### config.mk
export PLATFORM = ihp-sg13g2
export DESIGN_NAME = fetch_ctrl
export DESIGN_NICKNAME = d
export VERILOG_FILES = /design/src/rtl/fetch_ctrl.sv
export SDC_FILE = /design/constraint.sdc
export NUM_CORES = 1
export LEC_CHECK = 0
export BUFFER_PORTS_ARGS = -buffer_cell sg13g2_buf_2
export CAP_MARGIN = 20
export CELL_PAD_IN_SITES_DETAIL_PLACEMENT = 1
export CELL_PAD_IN_SITES_GLOBAL_PLACEMENT = 1
export CORE_MARGIN = 22
export CORE_UTILIZATION = 30
export CTS_BUF_LIST = sg13g2_buf_4 sg13g2_buf_8
export DETAILED_ROUTE_END_ITERATION = 10
export MAX_ROUTING_LAYER = Metal4
export PLACE_DENSITY_LB_ADDON = 0.05
export SYNTH_ARGS = -nofsm -noshare
export SYNTH_HDL_FRONTEND = slang
export SYNTH_SLANG_ARGS = --single-unit
### constraint.sdc
create_clock -name clk -period 3 [get_ports clk]
set_clock_uncertainty 0.1 [all_clocks]
set_input_delay 0.6 -clock clk [delete_from_list [all_inputs] [get_ports clk]]
set_output_delay 0.6 -clock clk [all_outputs]
set_load 0.05 [all_outputs]
### src/rtl/fetch_ctrl.sv
// Fetch-stage sequencer: owns the PC, issues one outstanding memory request at a time,
// and hands instructions to decode. Optional perf counters are enabled by FETCH_CTRL_PERF_EN.
//
// state | meaning
// IDLE  | fetch disabled, no request outstanding
// REQ   | mem_req asserted, waiting for mem_gnt
// WAIT  | request granted, waiting for mem_rvalid (kill marks a stale response)
// HOLD  | instruction presented to decode, waiting for instr_ready
module fetch_ctrl #(
  parameter int unsigned          DATA_WIDTH = 32,
  parameter logic [DATA_WIDTH-1:0] RESET_PC  = '0
) (
  input  logic                  clk,
  input  logic                  rst,
  input  logic                  trigger,
  input  logic                  redirect_valid,
  input  logic [DATA_WIDTH-1:0] redirect_pc,
  output logic                  mem_req,
  output logic [DATA_WIDTH-1:0] mem_addr,
  input  logic                  mem_gnt,
  input  logic                  mem_rvalid,
  input  logic [DATA_WIDTH-1:0] mem_rdata,
  output logic                  instr_valid,
  input  logic                  instr_ready,
  output logic [DATA_WIDTH-1:0] instr,
  output logic [DATA_WIDTH-1:0] instr_pc,
`ifdef FETCH_CTRL_PERF_EN
  output logic [31:0]           perf_fetched,
  output logic [31:0]           perf_killed,
`endif
  output logic [DATA_WIDTH-1:0] instr_pc4
);

  typedef enum logic [1:0] {
    IDLE = 2'd0,
    REQ  = 2'd1,
    WAIT = 2'd2,
    HOLD = 2'd3
  } state_t;

  localparam logic [DATA_WIDTH-1:0] PC_STEP = DATA_WIDTH'(4);

  state_t                state_q, state_d;
  logic [DATA_WIDTH-1:0] pc_q, pc_d;
  logic                  kill_q, kill_d;
  logic [DATA_WIDTH-1:0] instr_q, instr_d;
  logic [DATA_WIDTH-1:0] instr_pc_q, instr_pc_d;
  logic                  fetched_evt;
  logic                  killed_evt;

  always_ff @(posedge clk or posedge rst) begin
    if (rst) begin
      state_q    <= IDLE;
      pc_q       <= RESET_PC;
      kill_q     <= 1'b0;
      instr_q    <= '0;
      instr_pc_q <= RESET_PC;
    end else begin
      state_q    <= state_d;
      pc_q       <= pc_d;
      kill_q     <= kill_d;
      instr_q    <= instr_d;
      instr_pc_q <= instr_pc_d;
    end
  end

  always_comb begin
    state_d     = state_q;
    pc_d        = pc_q;
    kill_d      = kill_q;
    instr_d     = instr_q;
    instr_pc_d  = instr_pc_q;
    fetched_evt = 1'b0;
    killed_evt  = 1'b0;

    unique case (state_q)
      IDLE: begin
        if (redirect_valid) pc_d = redirect_pc;
        if (trigger) state_d = REQ;
      end
      REQ: begin
        if (redirect_valid) pc_d = redirect_pc;
        if (mem_gnt) begin
          state_d = WAIT;
          // granted fetch targets the old PC, so its response must be dropped
          if (redirect_valid) kill_d = 1'b1;
        end
      end
      WAIT: begin
        if (mem_rvalid) begin
          if (kill_q || redirect_valid) begin
            killed_evt = 1'b1;
            kill_d     = 1'b0;
            if (redirect_valid) pc_d = redirect_pc;
            state_d    = trigger ? REQ : IDLE;
          end else begin
            instr_d    = mem_rdata;
            instr_pc_d = pc_q;
            state_d    = HOLD;
          end
        end else if (redirect_valid) begin
          pc_d   = redirect_pc;
          kill_d = 1'b1;
        end
      end
      HOLD: begin
        if (redirect_valid) begin
          pc_d    = redirect_pc;
          state_d = trigger ? REQ : IDLE;
        end else if (instr_ready) begin
          fetched_evt = 1'b1;
          pc_d        = pc_q + PC_STEP;
          state_d     = trigger ? REQ : IDLE;
        end
      end
      default: state_d = IDLE;
    endcase
  end

`ifdef FETCH_CTRL_PERF_EN
  logic [31:0] perf_fetched_q, perf_fetched_d;
  logic [31:0] perf_killed_q, perf_killed_d;

  always_comb begin
    perf_fetched_d = perf_fetched_q + {31'd0, fetched_evt};
    perf_killed_d  = perf_killed_q + {31'd0, killed_evt};
  end

  always_ff @(posedge clk or posedge rst) begin
    if (rst) begin
      perf_fetched_q <= '0;
      perf_killed_q  <= '0;
    end else begin
      perf_fetched_q <= perf_fetched_d;
      perf_killed_q  <= perf_killed_d;
    end
  end

  assign perf_fetched = perf_fetched_q;
  assign perf_killed  = perf_killed_q;
`else
  logic unused_evt;
  assign unused_evt = fetched_evt ^ killed_evt;
`endif

  assign mem_req     = (state_q == REQ);
  assign mem_addr    = pc_q;
  assign instr_valid = (state_q == HOLD);
  assign instr       = instr_q;
  assign instr_pc    = instr_pc_q;
  assign instr_pc4   = instr_pc_q + PC_STEP;

endmodule

=== Word-level counts from Yosys, hierarchy flattened ===
Index checks and enable logic that the tools add are counted.

* Register bits: 99
* Bits of input ports: 71
* Logic and storage cells: 43

* Add/sub/neg operators: 2
* Bitwise gates (word level): 1
* Equal/unequal tests: 8
* Reduce and logical (&&, ||, !) cells: 8
* Multiplexer cells: 19

{| class="wikitable"
|+ Operators with widths
! cell !! count
|-
| two-way mux 32 bit || 5
|-
| one-hot mux 32 bit (3 select lines) || 1
|-
| adder 32 x 3 -> 32 bit (second input constant) || 2
|-
| two-way mux 2 bit || 6
|-
| one-hot mux 2 bit (4 select lines) || 1
|-
| AND reduction 3 bit || 2
|-
| two-way mux 1 bit || 5
|-
| == test 2 bit (second input constant) || 2
|-
| inequality test 2 bit (second input constant) || 2
|-
| AND reduction 4 bit || 1
|-
| inequality test 3 x 2 -> 1 bit (second input constant) || 1
|-
| inequality test 3 bit (second input constant) || 1
|-
| == test 2 x 1 -> 1 bit (second input constant) || 1
|-
| zero test 2 bit || 1
|-
| inequality test 2 x 1 -> 1 bit (second input constant) || 1
|-
| one-hot mux 1 bit (2 select lines) || 1
|-
| AND reduction 2 bit || 1
|-
| nonzero test 2 bit || 1
|-
| OR reduction 2 bit || 1
|-
| logical OR 1 bit || 1
|-
| inverter 1 bit || 1
|}

=== Longest topological paths before layout ===
Gate-level depths: netlist of run 1.

* Depth in word-level cells: 4
* Mapped depth: 8
* Gate-level depth less buffers: 4

=== Worst setup path after synthesis of run 1 ===
No wires, ideal clock.

* Kind: flip-flop to output port
* Start: register instr_pc_q[3], in the netlist instr_pc[3]
* End: output instr_pc4[30]
* Buffers on the path: 3
* Data arrival time: 1.524 ns
* Slack: 0.776 ns
* Required time: 2.300 ns
* Cell stages (with the launch flop): 8
* Path through: dfrbpq_1 > buf_8 > nand4_1 > or3_1 > buf_4 > buf_8 > nor3_1 > xor2_1

* Cells in the longest elaborated chain, start to end: 1

{| class="wikitable"
|+ Ends and longest elaborated chain
! item !! line !! source
|-
| start, declared || 47 || <nowiki>logic [DATA_WIDTH-1:0] instr_pc_q, instr_pc_d;</nowiki>
|-
| start signal, assigned || 63 || <nowiki>instr_pc_q <= instr_pc_d;</nowiki>
|-
| adder 32 x 3 -> 32 bit || 151 || <nowiki>assign instr_pc4 = instr_pc_q + PC_STEP;</nowiki>
|-
| end, declared || 31 || <nowiki>output logic [DATA_WIDTH-1:0] instr_pc4</nowiki>
|}

Every way passes these cells.

=== Final worst setup path of run 1 ===
* Start: register instr_pc_q[3], in the netlist instr_pc[3]
* End: output instr_pc4[28]

The elaborated chain is that of the path after synthesis.

==> flow_summary_export.csv, run 1 <==
group,metric,value,unit
outcome,outcome,"finished, violations left",
outcome,violations,"max-fanout violations",
clock_network,clkLatencyLatePin,0.24,ns
global_route,grt_pass1_wl,38280,um
final_layout,num-nets-final,820,
floorplan,chipWidth,222.8,um
clock_network,cts_max_path_buffers,2,
floorplan,num_io_pins,201,
yosys,synth_fp_nets,597,
pwr,clkPwrFrac,14.0,%
global_route,track_usage,9.755,%
sta,fin_ws,0.5535,ns
pwr,power-per-cell-area,467.7,nW/um^2
worst_setup_path,r2r_slack,1.11,ns
floorplan,dieHeight,222.8,um
sta,drv_slew,0,
worst_setup_path,cp-start-kind,"register",
drt,via_per_inst,6.196,
sta,setup_violations,0,
worst_setup_path,crit_path_end_kind,"output pin",
yosys,netlist_instances,526,
pwr,p_int,3432,uW
placed_design,pre_cts_ws,0.7674,ns
sta,rsz0062_at_grt,"no",
pwr,ir_drop,4943,uV
sta,period_share,81.55,%
drt,wl,26480,um
clock_network,cts_sinks,99,
worst_setup_path,path_class,"register to output pin",
drt,drtPass1Iterations,4,
sta,worst_pin_slew,0.4908,ns
worst_setup_path,reg2reg_depth,6,
drt,drt_iter0_drc,188,
sta,relSlewSlack,80.43,%
yosys,netlist_area,9585,um^2
worst_hold_path,hold_start,"instr[3]$_DFFE_PP0P_",
global_route,gr-usage-metal2,17.26,%
global_route,overflow,0,
drt,drc_errors,0,
sta,finalHoldViolCount,0,
clock_network,root_buffer,"buf_8",
yosys,synth_cell_types,32,
sta,fmax,408.7,MHz
job,drv_cap,0,
global_route,grt_busiest_layer,"Metal2",
worst_hold_path,min_to,"instr[3]$_DFFE_PP0P_",
drt,wl_per_cell,34.84,um
drt,postRouteAntennaNets,0,
clock_network,cts_buffers,17,
global_route,antenna_found_initial,0,
drt,vias,4709,
worst_setup_path,r2r-end,"mem_addr[25]$_DFFE_PP0P_",
pwr,power_frac_comb,38.8,%
floorplan,core_area,31720,um^2
yosys,syn_avg_cell_area,18.22,um^2
yosys,synth_area_leader_cell,"dfrbpq_1",
pwr,p_leak,1.247,uW
sta,drv_fanout,1,
clock_network,post_cts_resized,0,
clock_network,clk_pin_slew,0.03,ns
floorplan,dieArea,49620,um^2
placed_design,hpwl,21950,um
clock_network,cts_setup_buffers,0,
global_route,grt_pass1_vias,4985,
worst_hold_path,hold_path_class,"register to register",
yosys,ys_seq_area_share,50.60,%
worst_setup_path,worstReg2RegStart,"mem_addr[3]$_DFFE_PP0P_",
floorplan,row_count,47,
worst_setup_path,required,2.30,ns
final_layout,drive_gt1_share,29.61,%
clock_network,tritoncts,"done",
worst_setup_path,arrival,1.75,ns
yosys,ys_top_cells_by_area,"dfrbpq_1 51%, mux2_1 11%, o21ai_1 4.2%, nand2_1 3.9%, xnor2_1 3.5%",
floorplan,taps,0,
clock_network,htreeDepth,4,
sta,period_minus_slack,2.447,ns
yosys,yosys_warnings,1,
global_route,grt_max_degree,17,
global_route,metal4_usage,0.04529,%
placed_design,routabilityCongestion,0.6438,
worst_setup_path,worstPathMaxFanout,8,
placed_design,port_buffers,200,
pwr,pwr-share-seq,47.2,%
floorplan,initial_core_util,30.22,%
worst_hold_path,hold_depth,1,
sta,setup_tns,0,ns
global_route,grt.metal3_usage,11.46,%
final_layout,nFillCells,2228,
final_layout,syn_to_final_growth,23.11,%
pwr,totalPowerFinal,5520,uW
yosys,synth_top_area_share,50.60,%
yosys,synth-seq-cells,99,
clock_network,hold_buffers,0,
final_layout,n_antenna_cell,0,
pwr,p_sw_share,37.80,%
sta,whs,0.2204,ns
pwr,switchingPower,2086,uW
power by group through the flow:
stage | Clock [uW] | Combinational [uW] | Sequential [uW]
floorplan | 0 | 878 | 3210
CTS | 796 | 2170 | 2620
finish | 775 | 2140 | 2610
global placement | 0 | 2160 | 2610
detailed placement | 0 | 2160 | 2630
global route | 843 | 2260 | 2660
cell type report:
type,count,area [um^2],area share [%]
Sequential cell,99,4850,41.10
Clock inverter,13,70.76,0.5996
Inverter,16,87.09,0.7380
Multi-Input combinational cell,363,4193,35.53
Timing Repair Buffer,252,2199,18.63
Clock buffer,17,401.0,3.398
state kept, by name, summed over array words and instances, names as in the netlist:
signal / flops
mem_addr: 32
instr_pc: 32
kill_q: 1
instr: 32
state_q: 2
critical path, cell delays in order, from the launching register on:
cell and delay, ns:
dfrbpq_1 0.25, nand4_1 0.28, or3_1 0.33, buf_2 0.15, nor4_1 0.17, xor2_1 0.16
buf_2 0.17
per-layer routing:
layer / routed length (um) / vias up
Metal4: 317 / 0
Metal5: 0 / -
Metal3: 12430 / 64
Metal2: 13730 / 2248
Metal1: - / 2397
kinds of logic after synthesis:
| logic type | count (synthesis) | synth area share, % |
|---|---|---|
| DFF | 99 | 50.60 |
| xor gates and xnor gates | 39 | 5.906 |
| buffers and inverters | 64 | 5.660 |
| AOI/OAI and AO/OA | 61 | 6.110 |
| muxes | 60 | 11.38 |
| and+or+nand+nor | 203 | 20.35 |
cell usage after synthesis (all sizes together):
library cell,count
nor3,19
a22oi,10
nand4,27
nor4,12
and4,7
dfrbpq,99
nand2,51
or4,9
nand3b,3
nand3,33
and3,5
buf,48
mux2,60
a21o,1
or3,1
xnor2,23
or2,5
a21oi,4
nand2b,1
o21ai,44
a221oi,2
xor2,16
inv,16
and2,5
nor2b,15
nor2,10
worst max path at each step:
stage                             from              endpoint
6_report       instr_pc[3]$_DFFE_PP0P_         instr_pc4[28]
3_5_place_dp   instr_pc[3]$_DFFE_PP0P_         instr_pc4[28]
4_1_cts        instr_pc[3]$_DFFE_PP0P_         instr_pc4[28]
3_3_place_gp   instr_pc[3]$_DFFE_PP0P_         instr_pc4[31]
2_1_floorplan                      rst  instr[0]$_DFFE_PP0P_
5_1_grt        instr_pc[2]$_DFFE_PP0P_         instr_pc4[31]
cell usage in the layout, fill, tap and decap left out, types with 3 or more instances in the layout:
cell type and n:
nor3_1 18, nor4_1 10, buf_2 204, dfrbpq_1 99, o21ai_1 44, or2_1 5
and3_1 5, inv_1 29, and2_1 5, mux2_1 59, or4_1 9, a22oi_1 10
and4_1 7, nor2b_1 15, nand4_1 27, buf_1 48, nand3_1 33, xnor2_1 23
a21oi_1 4, buf_8 17, nor2_1 10, nand3b_1 3, nand2_1 51, xor2_1 16
stage by stage:
step	instances	instance area (um^2)	util, %
global placement	730	11330	35.71
global route	760	11800	37.20
detailed placement	730	11330	35.71
CTS	760	11800	37.20
finish	760	11800	37.20
floorplan	526	9585	-
(Power assumes the default switching activity.)
==> run 2: changes to the inputs <==
ABC_AREA = 1   (was unset)
clock period = 2.5 ns   (was 3 ns; I/O delays follow)
==> flow_summary_export.csv, run 2 <==
group,metric,value,unit
floorplan,num_io_pins,201,
floorplan,chipWidth,215.9,um
drt,via_per_inst,5.408,
drt,wl_per_cell,30.47,um
yosys,ys_top_cells_by_area,"dfrbpq_1 55%, o21ai_1 8.2%, mux2_1 6.8%, nand2_1 6.0%, xnor2_1 4.4%",
yosys,synth_fp_nets,583,
yosys,synthFlopType,"dfrbpq_1",
final_layout,n_antenna_cell,0,
global_route,grt_pass1_wl,38740,um
drt,postRouteAntennaNets,0,
pwr,ir_drop,5748,uV
global_route,track_usage,10.54,%
sta,fmax,321.7,MHz
worst_setup_path,required,1.90,ns
worst_setup_path,arrival,2.51,ns
placed_design,hpwl,20650,um
worst_setup_path,crit_top_cell,"nand2_2",
sta,fin_ws,-0.6080,ns
final_layout,num-nets-final,908,
sta,period_share,124.3,%
placed_design,placed_area,11190,um^2
worst_setup_path,slowest_delay,0.19,ns
sta,rsz0062_at_grt,"yes",
worst_setup_path,cp_slowest_cell,"dfrbpq_2",
pwr,p_leak,1.050,uW
final_layout,nFillCells,2071,
floorplan,dieArea,46590,um^2
final_layout,seqCellArea,4857,um^2
clock_network,cts_buffers,17,
yosys,yosys_warnings,1,
sta,worst_pin_slew,0.2500,ns
yosys,netlist_area,8860,um^2
pwr,power-per-cell-area,553.6,nW/um^2
yosys,synth_common_cells,"99 x dfrbpq_1, 80 x o21ai_1, 73 x nand2_1",
yosys,ys_seq_area_share,54.74,%
yosys,synth-seq-cells,99,
placed_design,routabilityCongestion,0.6763,
drt,wl,25840,um
clock_network,clkLatencyLatePin,0.23,ns
worst_setup_path,path_class,"register to output pin",
placed_design,port_buffers,200,
worst_setup_path,worstPathMaxFanout,3,
yosys,netlist_instances,512,
clock_network,cts_sinks,99,
sta,drv_fanout,1,
clock_network,tritoncts,"done",
sta,finalHoldViolCount,0,
sta,setup_violations,15,
yosys,synth_most_common_cell,"dfrbpq_1",
drt,drtPass1Iterations,4,
final_layout,stdcell_area,12360,um^2
yosys,synth_cell_types,25,
worst_hold_path,hold_path_class,"register to register",
outcome,violations,"max-fanout violations, negative setup slack",
drt,drc_errors,0,
global_route,grt_pass1_vias,5215,
sta,period_minus_slack,3.108,ns
final_layout,drive_gt1_share,33.84,%
worst_setup_path,cp-start-kind,"register",
drt,drt_iter0_drc,143,
global_route,antenna_found_initial,0,
floorplan,row_count,45,
global_route,grt_max_degree,17,
final_layout,final_cell_mix,"202 x buf_2, 102 x buf_1, 95 x dfrbpq_1, 80 x o21ai_1",
outcome,outcome,"finished, violations left",
sta,relSlewSlack,90.03,%
yosys,syn_avg_cell_area,17.30,um^2
pwr,totalPowerFinal,6841,uW
yosys,synth_area_leader_cell,"dfrbpq_1",
global_route,overflow,0,
worst_setup_path,crit_path_end_kind,"output pin",
floorplan,dieHeight,215.9,um
floorplan,core_area,29150,um^2
final_layout,final_common_cell,"buf_2",
floorplan,initial_core_util,30.40,%
final_layout,multiInputGateArea,3620,um^2
drt,vias,4586,
sta,drv_slew,0,
final_layout,syn_to_final_growth,39.46,%
clock_network,root_buffer,"buf_8",
clock_network,clk_pin_slew,0.03,ns
job,drv_cap,0,
yosys,synth_top_area_share,54.74,%
clock_network,cts_max_path_buffers,2,
clock_network,htreeDepth,4,
floorplan,taps,0,
## run 2: changes by cell type after synthesis, moves of 14 or more
cell | previous run | this run
inv_1 | 16 | 52
o21ai_1 | 44 | 80
mux2_1 | 59 | 33
nand3_1 | 33 | 9
nand2_1 | 51 | 73
nand4_1 | 27 | 6
buf_2 | 15 | 0
nor3_1 | 18 | 3
nor2_1 | 10 | 24
## run 2: final timing paths
kind | slack, ns | depth (start not counted) | to | start
setup / recovery | -0.61 | 28 | instr_pc4[26] | instr_pc[2]$_DFFE_PP0P_
hold / removal | 0.21 | 2 | mem_addr[29]$_DFFE_PP0P_ | mem_addr[29]$_DFFE_PP0P_
setup reg to reg | 0.10 | 18 | mem_addr[30]$_DFFE_PP0P_ | mem_addr[2]$_DFFE_PP0P_
hold reg to reg | 0.21 | 2 | mem_addr[29]$_DFFE_PP0P_ | mem_addr[29]$_DFFE_PP0P_
max in group asynchronous | 1.27 | 5 | mem_addr[12]$_DFFE_PP0P_ | rst
min in group asynchronous | 0.46 | 2 | instr_pc[26]$_DFFE_PP0P_ | rst
## run 2: critical path: cells and delay by family, from the launching register on
kind | cells | cell delay (ns)
buf+inv | 5 | 0.45
simple gates | 22 | 1.56
flops | 1 | 0.19
xor+xnor | 1 | 0.10
## run 2: cell type report
type / count / area share [%]
sequential: 99 / 39.31
inverter: 55 / 2.496
clock inverter: 13 / 0.5727
timing repair buffer: 329 / 25.08
clock buffer: 17 / 3.245
multi-input combinational: 335 / 29.30
## run 2: through the flow
stage,hold WS (ns),setup TNS [ns],instances,utilization [%],setup slack (ns)
finish,0.2091,-6.231,848,42.39,-0.6080
global route,0.2258,-11.25,848,42.39,-0.8926
CTS,0.2097,-6.793,869,42.18,-0.5541
detailed placement,0.1989,-2.365,773,38.41,-0.3499
global placement,0.1929,-1.747,773,38.41,-0.2806
floorplan,0.1815,-5.075,512,-,-0.6486
## run 2: layer usage
| layer | wire length [um] | part of all wire (%) | vias to the layer above | track usage, % |
|---|---|---|---|---|
| Metal5 | 0 | 0 | - | - |
| Metal3 | 11700 | 45 | 14 | 11.98 |
| Metal4 | 54 | 0.21 | 0 | 0 |
| Metal1 | - | - | 2447 | - |
| Metal2 | 14080 | 54 | 2125 | 19.20 |
## run 2: power by group
part | internal (uW) | switching [uW]
sequential | 2860 | 266
combinational | 891 | 1890
clock | 512 | 421
## run 2: kinds of logic (layout without fill, tap and decap cells)
group / after synthesis / count (layout) / share of synthesized area [%]
xor+xnor: 38 / 38 / 6.226
buf+inv: 78 / 414 / 5.407
simple gates: 143 / 143 / 13.50
mux: 33 / 33 / 6.758
compound gates: 121 / 121 / 13.37
flops: 99 / 99 / 54.74
## run 2: what timing repair did
item / CTS / global route
pin swaps: 5 / 5
hold buffers: 0 / 0
setup buffers: 66 / 15
resized for setup: 24 / 39
endpoints found under the setup margin: 14 / 26
==> run 3: changes to the inputs <==
CORE_MARGIN = 20   (was 22)
CTS_CLUSTER_DIAMETER = 150   (was unset)
SKIP_CTS_REPAIR_TIMING = 1   (was unset)
==> flow_summary_export.csv, run 3 (same netlist as run 2, synthesis figures left out) <==
group,metric,value,unit
outcome,outcome,"finished, violations left",
outcome,violations,"max-fanout violations, negative setup slack",
final_layout,stdcell_area,12220,um^2
final_layout,num-nets-final,900,
clock_network,htreeDepth,4,
clock_network,root_buffer,"buf_8",
sta,drv_fanout,1,
floorplan,initial_core_util,31.09,%
sta,fin_ws,-0.6688,ns
final_layout,n_antenna_cell,0,
worst_setup_path,crit_top_cell,"buf_1",
worst_setup_path,crit_path_end_kind,"output pin",
sta,finalHoldViolCount,0,
global_route,overflow,0,
final_layout,final_util,42.86,%
sta,drv_slew,0,
pwr,ir_drop,7812,uV
clock_network,cts_max_path_buffers,2,
floorplan,chipWidth,211.9,um
global_route,track_usage,10.37,%
floorplan,num_io_pins,201,
pwr,totalPowerFinal,6825,uW
clock_network,clkLatencyLatePin,0.24,ns
placed_design,pre_cts_ws,-0.3656,ns
final_layout,drive_gt1_share,31.90,%
drt,drt_iter0_drc,168,
sta,relSlewSlack,89.52,%
global_route,antenna_found_initial,0,
worst_setup_path,worst-path-stages,29,
worst_setup_path,crit_start,"instr_pc[2]$_DFFE_PP0P_",
final_layout,syn_to_final_growth,37.89,%
clock_network,clk_pin_slew,0.03,ns
drt,vias,4575,
worst_setup_path,worstReg2RegStart,"mem_addr[2]$_DFFE_PP0P_",
sta,rsz0062_at_grt,"yes",
sta,period_minus_slack,3.169,ns
drt,via_per_inst,5.446,
final_layout,final_cell_mix,"189 x buf_2, 113 x buf_1, 95 x dfrbpq_1, 80 x o21ai_1",
worst_setup_path,path_buf_inv,21,
global_route,grt_max_degree,17,
worst_setup_path,slowest_delay,0.19,ns
drt,wl,25660,um
floorplan,dieArea,44880,um^2
global_route,grt_pass1_vias,5101,
placed_design,hpwl,20480,um
worst_setup_path,endpoint,"instr_pc4[10]",
worst_hold_path,hold_path_class,"register to register",
drt,wl_per_cell,30.55,um
job,drv_cap,0,
worst_setup_path,worstPathMaxFanout,2,
worst_setup_path,reg2reg_depth,18,
sta,fmax,315.6,MHz
worst_setup_path,path_class,"register to output pin",
pwr,p_leak,1.028,uW
sta,period_share,126.8,%
worst_setup_path,cp-start-kind,"register",
sta,worst_pin_slew,0.2628,ns
placed_design,port_buffers,200,
clock_network,tritoncts,"done",
worst_setup_path,r2r_slack,0.06,ns
pwr,power-per-cell-area,558.7,nW/um^2
placed_design,placed_area,11170,um^2
floorplan,taps,0,
drt,postRouteAntennaNets,0,
worst_setup_path,cp_top_family,"buffers and inverters",
clock_network,cts_sinks,99,
placed_design,routabilityCongestion,0.7073,
worst_setup_path,arrival,2.57,ns
worst_setup_path,required,1.90,ns
final_layout,final_common_cell,"buf_2",
drt,drc_errors,0,
sta,setup_violations,13,
drt,drtPass1Iterations,4,
floorplan,dieHeight,211.9,um
worst_setup_path,cp_slowest_cell,"dfrbpq_2",
worst_setup_path,r2r-end,"mem_addr[30]$_DFFE_PP0P_",
floorplan,core_area,28500,um^2
global_route,grt_pass1_wl,37440,um
clock_network,cts_buffers,17,
floorplan,row_count,44,
-- run 3: cell count changes in the layout (fill, tap and decap cells not counted) --
cell,previous run,this run
buf_1,102,113
inv_2,5,4
buf_4,7,3
buf_2,202,189
buf_8,35,33
inv_4,0,1
-- run 3: final cells by class --
type                       instances  area, um^2
clock buffer                      17       401.0
clock inverter                    13       70.76
fill                            2004       16280
inverter                          55       312.1
multi-input combinational        335        3620
sequential                        99        4857
timing repair buffer             321        2956
-- run 3: how the worst min path moves through the flow --
stage | startpoint | to | cells past startpoint
after floorplan | kill_q$_DFFE_PP0P_ | kill_q$_DFFE_PP0P_ | 2
after global placement | kill_q$_DFFE_PP0P_ | kill_q$_DFFE_PP0P_ | 2
after detailed placement | mem_addr[29]$_DFFE_PP0P_ | mem_addr[29]$_DFFE_PP0P_ | 2
after CTS | mem_addr[29]$_DFFE_PP0P_ | mem_addr[29]$_DFFE_PP0P_ | 2
after global routing | kill_q$_DFFE_PP0P_ | kill_q$_DFFE_PP0P_ | 2
final | instr_pc[0]$_DFFE_PP0P_ | instr_pc[0]$_DFFE_PP0P_ | 2
-- run 3: stage by stage --
stage          std cells  TNS, ns  hold WS, ns
2_1_floorplan        512   -5.075       0.1815
5_1_grt              840   -9.502       0.2293
3_3_place_gp         772   -1.722       0.1955
3_5_place_dp         772   -2.403       0.1975
4_1_cts              802   -5.366       0.2091
6_report             840   -4.991       0.2039
-- run 3: worst min-delay path, stage by stage, from the launching register on --
cell	delay, ns
dfrbpq_1	0.19
nand2_1	0.05
o21ai_1	0.04
-- run 3: per-layer routing --
| layer | GRT usage (%) | vias to the layer above | routed length [um] |
|---|---|---|---|
| Metal3 | 12.54 | 40 | 11800 |
| Metal1 | - | 2423 | - |
| Metal2 | 17.92 | 2112 | 13620 |
| Metal5 | - | - | 0 |
| Metal4 | 0.009869 | 0 | 236 |
-- run 3: power by group --
| group | internal, uW | switching [uW] |
|---|---|---|
| Combinational | 886 | 1860 |
| Clock | 512 | 437 |
| Sequential | 2860 | 267 |
